File: config.mk
export PLATFORM = asap7
export DESIGN_NAME = gshare_spec_predictor
export DESIGN_NICKNAME = d
export VERILOG_FILES = /design/src/rtl/gshare_spec_predictor_pkg.sv /design/src/rtl/gshare_spec_predictor_sat_counter_table.sv /design/src/rtl/gshare_spec_predictor.sv
export SDC_FILE = /design/constraint.sdc
export NUM_CORES = 1
export LEC_CHECK = 0
export BUFFER_PORTS_ARGS = -buffer_cell BUFx4_ASAP7_75t_R
export CORE_AREA = 1 1 18.4 16.9
export CORNER = TC
export DETAILED_ROUTE_END_ITERATION = 16
export DIE_AREA = 0 0 19.4 17.9
export HOLD_SLACK_MARGIN = 3.0
export PLACE_DENSITY = 0.8
export SLEW_MARGIN = 20
export SYNTH_ARGS = -nofsm -noshare
export SYNTH_HDL_FRONTEND = slang
export SYNTH_SLANG_ARGS = --single-unit
File: constraint.sdc
# times in ps, capacitances in fF
create_clock -name clk -period 360 [get_ports clk]
set_input_delay 18 -clock clk [delete_from_list [all_inputs] [get_ports clk]]
set_output_delay 18 -clock clk [all_outputs]
set_load 2 [all_outputs]
File: src/rtl/gshare_spec_predictor_pkg.sv
`default_nettype none
// +----------------------------------------------------------------------------+
// | gshare_spec_predictor_pkg: rv32i types and saturating-counter helpers      |
// | Revision: 1.0                                                              |
// +----------------------------------------------------------------------------+
package gshare_spec_predictor_pkg;

  typedef logic [31:0] rv32i_word;
  typedef logic [6:0]  rv32i_opcode;

  localparam rv32i_opcode op_lui   = 7'b0110111;
  localparam rv32i_opcode op_auipc = 7'b0010111;
  localparam rv32i_opcode op_jal   = 7'b1101111;
  localparam rv32i_opcode op_jalr  = 7'b1100111;
  localparam rv32i_opcode op_br    = 7'b1100011;
  localparam rv32i_opcode op_load  = 7'b0000011;
  localparam rv32i_opcode op_store = 7'b0100011;
  localparam rv32i_opcode op_imm   = 7'b0010011;
  localparam rv32i_opcode op_reg   = 7'b0110011;

  // Counters are carried at the widest legal width; callers truncate to CTR_BITS.
  localparam int unsigned BP_CTR_MAX_BITS = 4;
  typedef logic [BP_CTR_MAX_BITS-1:0] bp_ctr_t;

  function automatic bp_ctr_t bp_ctr_max(input int unsigned bits);
    return bp_ctr_t'((32'd1 << bits) - 32'd1);
  endfunction

  // Weakly not-taken: 2**(bits-1)-1, which is 0 for a 1-bit counter.
  function automatic bp_ctr_t bp_ctr_reset(input int unsigned bits);
    return (bits <= 1) ? bp_ctr_t'(0) : bp_ctr_t'((32'd1 << (bits - 1)) - 32'd1);
  endfunction

  function automatic bp_ctr_t ctr_next(input bp_ctr_t ctr, input logic taken,
                                       input int unsigned bits);
    if (taken) return (ctr == bp_ctr_max(bits)) ? ctr : ctr + 4'd1;
    else       return (ctr == '0) ? ctr : ctr - 4'd1;
  endfunction

endpackage
`default_nettype wire

File: src/rtl/gshare_spec_predictor_sat_counter_table.sv
`default_nettype none
// +----------------------------------------------------------------------------+
// | sat_counter_table: register-based pattern-history table of sat. counters   |
// | Revision: 1.0                                                              |
// +----------------------------------------------------------------------------+
module sat_counter_table
  import gshare_spec_predictor_pkg::*;
#(
  parameter int unsigned IDX_BITS = 6,
  parameter int unsigned CTR_BITS = 2
) (
  input  logic                clk,
  input  logic                rst,
  input  logic [IDX_BITS-1:0] rd_idx_i,
  output logic                rd_taken_o,
  input  logic                wr_valid_i,
  input  logic [IDX_BITS-1:0] wr_idx_i,
  input  logic                wr_taken_i
);

  localparam int DEPTH = 2 ** IDX_BITS;
  localparam logic [CTR_BITS-1:0] BP_CTR_RESET = CTR_BITS'(bp_ctr_reset(CTR_BITS));

  logic [CTR_BITS-1:0] pht_q [DEPTH];
  logic [CTR_BITS-1:0] wr_ctr_d;

  // Read returns the pre-update value; a same-cycle write is not bypassed.
  assign rd_taken_o = pht_q[rd_idx_i][CTR_BITS-1];

  always_comb begin
    wr_ctr_d = CTR_BITS'(ctr_next(bp_ctr_t'(pht_q[wr_idx_i]), wr_taken_i, CTR_BITS));
  end

  always_ff @(posedge clk) begin
    if (rst) begin
      for (int i = 0; i < DEPTH; i++) begin
        pht_q[i] <= BP_CTR_RESET;
      end
    end else if (wr_valid_i) begin
      pht_q[wr_idx_i] <= wr_ctr_d;
    end
  end

endmodule
`default_nettype wire

File: src/rtl/gshare_spec_predictor.sv
`default_nettype none
// +----------------------------------------------------------------------------+
// | gshare_spec_predictor: gshare direction predictor, speculative history     |
// | with checkpoint recovery. Optional BP_PERF_EN adds perf counters.          |
// | Revision: 1.0                                                              |
// +----------------------------------------------------------------------------+
module gshare_spec_predictor
  import gshare_spec_predictor_pkg::*;
#(
  parameter int unsigned IDX_BITS  = 6,
  parameter int unsigned HIST_BITS = 6,
  parameter int unsigned CTR_BITS  = 2
) (
  input  logic                 clk,
  input  logic                 rst,
  input  logic                 id_valid,
  input  logic [31:0]          pc,
  input  logic [6:0]           op,
  input  logic [31:0]          imm,
  output logic                 pred,
  output logic [31:0]          pred_addr,
  output logic [IDX_BITS-1:0]  pred_idx,
  output logic [HIST_BITS-1:0] pred_hist,
  input  logic                 upd_valid,
  input  logic                 upd_taken,
  input  logic                 upd_mispred,
  input  logic [IDX_BITS-1:0]  upd_idx,
  input  logic [HIST_BITS-1:0] upd_hist
`ifdef BP_PERF_EN
  ,
  output logic [31:0]          perf_branches,
  output logic [31:0]          perf_mispreds
`endif
);

  logic [HIST_BITS-1:0] spec_hist_q, spec_hist_d;
  logic [HIST_BITS-1:0] w_hist_shift, w_hist_recover;
  logic                 w_is_br, w_tbl_taken;

  assign w_is_br   = id_valid && (op == op_br);
  assign pred_idx  = pc[IDX_BITS+1:2] ^ IDX_BITS'(spec_hist_q);
  assign pred      = w_is_br && w_tbl_taken;
  assign pred_addr = pc + imm;
  assign pred_hist = spec_hist_q;

  sat_counter_table #(
    .IDX_BITS (IDX_BITS),
    .CTR_BITS (CTR_BITS)
  ) u_pht (
    .clk        (clk),
    .rst        (rst),
    .rd_idx_i   (pred_idx),
    .rd_taken_o (w_tbl_taken),
    .wr_valid_i (upd_valid),
    .wr_idx_i   (upd_idx),
    .wr_taken_i (upd_taken)
  );

  // The oldest checkpoint bit falls off the end of the shift.
  generate
    if (HIST_BITS == 1) begin : g_hist_one
      logic w_unused_upd_hist;
      assign w_unused_upd_hist = upd_hist[0];
      assign w_hist_shift      = pred;
      assign w_hist_recover    = upd_taken;
    end else begin : g_hist_multi
      logic w_unused_upd_hist;
      assign w_unused_upd_hist = upd_hist[HIST_BITS-1];
      assign w_hist_shift      = {spec_hist_q[HIST_BITS-2:0], pred};
      assign w_hist_recover    = {upd_hist[HIST_BITS-2:0], upd_taken};
    end
  endgenerate

  // A mispredict flushes the ID instruction, so recovery beats the shift.
  always_comb begin
    spec_hist_d = spec_hist_q;
    if (upd_valid && upd_mispred) begin
      spec_hist_d = w_hist_recover;
    end else if (w_is_br) begin
      spec_hist_d = w_hist_shift;
    end
  end

  always_ff @(posedge clk) begin
    if (rst) spec_hist_q <= '0;
    else     spec_hist_q <= spec_hist_d;
  end

`ifdef BP_PERF_EN
  logic [31:0] perf_branches_q, perf_mispreds_q;

  always_ff @(posedge clk) begin
    if (rst) begin
      perf_branches_q <= '0;
      perf_mispreds_q <= '0;
    end else if (upd_valid) begin
      perf_branches_q <= perf_branches_q + 32'd1;
      if (upd_mispred) perf_mispreds_q <= perf_mispreds_q + 32'd1;
    end
  end

  assign perf_branches = perf_branches_q;
  assign perf_mispreds = perf_mispreds_q;
`endif

endmodule
`default_nettype wire
==> results.sh <==
export IMPL_antenna_left=0
export IMPL_crit_arrival_ps=457
export IMPL_ios=134
export IMPL_path_cells="XOR2x2 -> BUFx6f -> NAND2x1 -> OA211x2 -> OR3x1 -> AO33x2 -> OR3x1 -> AND2x2 -> OA21x2 -> BUFx4"
export IMPL_num_antenna_cells=0
export IMPL_worst_path_buf_inv=2
export IMPL_crit_top_cell="OR3x1"
export IMPL_grt_pass1_vias=10819
export IMPL_start_util_pct=53.5
export IMPL_die_w_um=19.4
export IMPL_drc=0
export IMPL_violations="setup timing"
export IMPL_cts_root_buf="BUFx4"
export IMPL_die_h_um=17.9
export IMPL_rows=58
export IMPL_cp_max_fo=20
export IMPL_crit_required_ps=342
export IMPL_ys_types=43
export IMPL_synthesis_area_sq_um=145
export IMPL_avgSynthCellArea_sq_um=0.120
export IMPL_num_vias=12521
export IMPL_grt_use_total_pct=12.7
export IMPL_netlist_instances=1207
export IMPL_timing_final_ws_setup_ps=-115
export IMPL_synthArstFlopShare_pct=0
export IMPL_finalHoldViolCount=0
export IMPL_slew_viol_final=0
export IMPL_path_class="reg -> out"
export IMPL_portBuffers=132
export IMPL_cts_htree_levels=4
export IMPL_cts_tree="built"
export IMPL_cp_start_kind="flip-flop"
export IMPL_seqCellArea_sq_um=39.1
export IMPL_critPathTopFamily="compound AO/OA/AOI/OAI gates"
export IMPL_drtIter0Drc=255
export IMPL_first_pass_iters=4
export IMPL_final_fill_count=1305
export IMPL_rsz0062_at_grt="true"
export IMPL_setup_tns_ps=-2038
export IMPL_cts_max_path_buffers=2
export IMPL_grt_start_max_net_pins=76
export IMPL_coreArea_sq_um=271
export IMPL_critPathCaptureType="output pin"
export IMPL_place_area_sq_um=166
export IMPL_ys_flop_type="DFFHQNx1"
export IMPL_insertion_delay_ps=88
export IMPL_gp_congestion=0.629
export IMPL_cap_violations=0
export IMPL_max_freq_mhz=2110
export IMPL_critPathSlowestCell="DFFHQNx1"
export IMPL_synth_yosys_seq_area_share_pct=26.9
export IMPL_overflow=0
export IMPL_drive_gt1_share_pct=49.0
export IMPL_syn2layout_area_growth_pct=22.7
export IMPL_utilization_pct=65.6
export IMPL_drt_vias_per_instance=8.02
export IMPL_cts_sinks=134
export IMPL_hp_class="in -> reg"
export IMPL_max_stage_delay_ps=55
export IMPL_yosys_warnings=1
export IMPL_setup_viol=129
export IMPL_ir_worst_vdd_uv=4050
export IMPL_nets=1523
export IMPL_cts_buffers=17
export IMPL_fp_dieArea_sq_um=347
export IMPL_outcome="finished with violations"
export IMPL_p_leak_nw=179
export IMPL_clkTransAtPathRegs_ps=16
export IMPL_wirelength_um=3880
export IMPL_period_share_pct=132
export IMPL_design_area_sq_um=178
export IMPL_multiInputGateArea_sq_um=94.6
export IMPL_wl_per_cell_um=2.49
export IMPL_p_per_area_nw_per_um2=7870
export IMPL_slew_headroom_pct=27.6
export IMPL_fin_skew_ps=8.81
export IMPL_grt_pass1_wl_um=5650
export IMPL_syn_nets=1297
export IMPL_reg2reg_slack_ps=-27
export IMPL_tightest_slew_ps=232
export IMPL_hpwl_um=2800
export IMPL_ys_ff_latch=134
export IMPL_finalWorstPathRequiredPeriod_ps=475
==> kinds of logic after synthesis <==
| group | after synthesis | synth area share [%] |
|---|---|---|
| flops | 134 | 26.9 |
| compound gates | 367 | 28.6 |
| simple gates | 402 | 25.9 |
| xor+xnor | 66 | 7.29 |
| fa+ha+maj | 35 | 3.22 |
| buf+inv | 203 | 8.01 |
==> registers in the layout, summed over array words and instances, names as in the netlist <==
register,count
pred_hist,6
u_pht.pht_q,128
==> worst reg2reg max path, stage by stage, from the launching register on <==
cell and delay [ps]:
DFFHQNx1 59, INVx1 16, BUFx3 20, AO21x1 22
AND3x1 17, OR4x1 33, AO222x2 40, OR4x1 37
BUFx3 23, MAJx3 44, BUFx6f 27, BUFx12f 18
OA21x2 26
==> Yosys cell counts (3+ instances only) <==
master	n	area share, %
BUFx4f	4	0.32
NAND3x1	24	2.7
NAND2x1	95	5.7
BUFx2	37	1.9
BUFx6f	8	0.80
INVx1	140	4.2
OA21x2	120	8.4
OAI22x1	29	2.9
AND3x1	39	2.4
AO21x1	80	4.8
BUFx3	12	0.72
OR4x1	10	0.70
OA22x2	3	0.30
AO222x2	4	0.48
OA211x2	60	4.8
AND4x1	9	0.63
NOR3x1	3	0.33
OAI21x1	37	3.0
OR2x2	21	1.3
OR3x1	93	5.6
NOR2x1	24	1.4
DFFHQNx1	134	27
AO31x2	4	0.64
XOR2x2	55	6.1
AND2x2	80	4.8
AO221x1	9	0.90
XNOR2x2	11	1.2
MAJx2	33	3.0
AOI21x1	6	0.48
OA31x2	4	0.60
==> power breakdown <==
part	switching [W]	total, W	leakage (nW)	internal (W)
registers	0.00000314	0.000451	28.9	0.000447
clock network	0.000181	0.000496	8.36	0.000315
logic	0.000203	0.000454	142	0.000250
==> routing by layer <==
layer	wire length, um	share of wire [%]	global-route usage [%]	up-vias
M1	-	-	-	4629
M2	1340	35	30.4	6698
M3	1870	48	25.6	1081
M4	590	15	3.56	111
M5	82	2.1	2.29	2
M6	0	0	0	0
M7	0	0	0	-
==> worst paths after layout <==
check / from / to / cells past startpoint
worst min register to register: u_pht.pht_q[15][0] / u_pht.pht_q[15][0] / 2
worst max-delay path: pred_hist[1] / pred / 10
worst min-delay path: op[2] / pred_hist[0] / 4
worst max register to register: u_pht.pht_q[11][1] / u_pht.pht_q[5][1] / 12
==> cell usage in the layout, fill, tap and decap left out, drive strengths merged, types with 2 or more instances in the layout <==
| cell type | netlist | routed |
|---|---|---|
| OA222 | 2 | 2 |
| AO22 | 2 | 2 |
| OA22 | 3 | 3 |
| DFFHQN | 134 | 134 |
| AO21 | 80 | 80 |
| NOR3 | 3 | 3 |
| BUF | 61 | 296 |
| OA21 | 120 | 120 |
| AND2 | 81 | 81 |
| OA211 | 60 | 60 |
| AO32 | 2 | 2 |
| XNOR2 | 11 | 11 |
| OAI22 | 29 | 29 |
| OR3 | 93 | 93 |
| AO222 | 4 | 4 |
| OAI21 | 37 | 37 |
| OA31 | 4 | 4 |
| NOR2 | 26 | 26 |
| AND3 | 39 | 39 |
| AO221 | 9 | 9 |
| XOR2 | 55 | 55 |
| MAJ | 34 | 35 |
| OR4 | 10 | 10 |
| AOI21 | 6 | 6 |
| INV | 142 | 145 |
| AND4 | 9 | 9 |
| OR2 | 21 | 21 |
| NAND2 | 96 | 96 |
| NAND3 | 24 | 24 |
| AO31 | 4 | 4 |
| AOI211 | 2 | 2 |
==> area by class of cell <==
| cell class | count | share of cell area (%) |
|---|---|---|
| Clock buffer | 29 | 3.11 |
| Clock inverter | 3 | 0.123 |
| Inverter | 142 | 3.52 |
| Multi-Input combinational cell | 871 | 53.1 |
| Sequential cell | 134 | 21.9 |
| Tap cell | 116 | 1.90 |
| Timing Repair Buffer | 267 | 16.3 |
==> repair_timing <==
item,CTS,global route
setup buffers,2,14
endpoints found under the hold margin,6,1
gates resized for setup,8,42
hold buffers,13,1
pin swaps,12,21
setup endpoints to repair,6,78
cloned,0,12
==> per-stage QoR <==
step           hold WS (ps)  std cells  setup slack (ps)  power [W]
2_1_floorplan          42.7       1207            0.0482   0.000732
3_3_place_gp           65.3       1488             -25.3   0.000861
3_5_place_dp           66.0       1488             -28.0   0.000864
4_1_cts                4.82       1535              -110    0.00135
5_1_grt                4.09       1562              -124    0.00143
6_report               5.52       1562              -115    0.00140
Power figures use the tool's default switching activity.
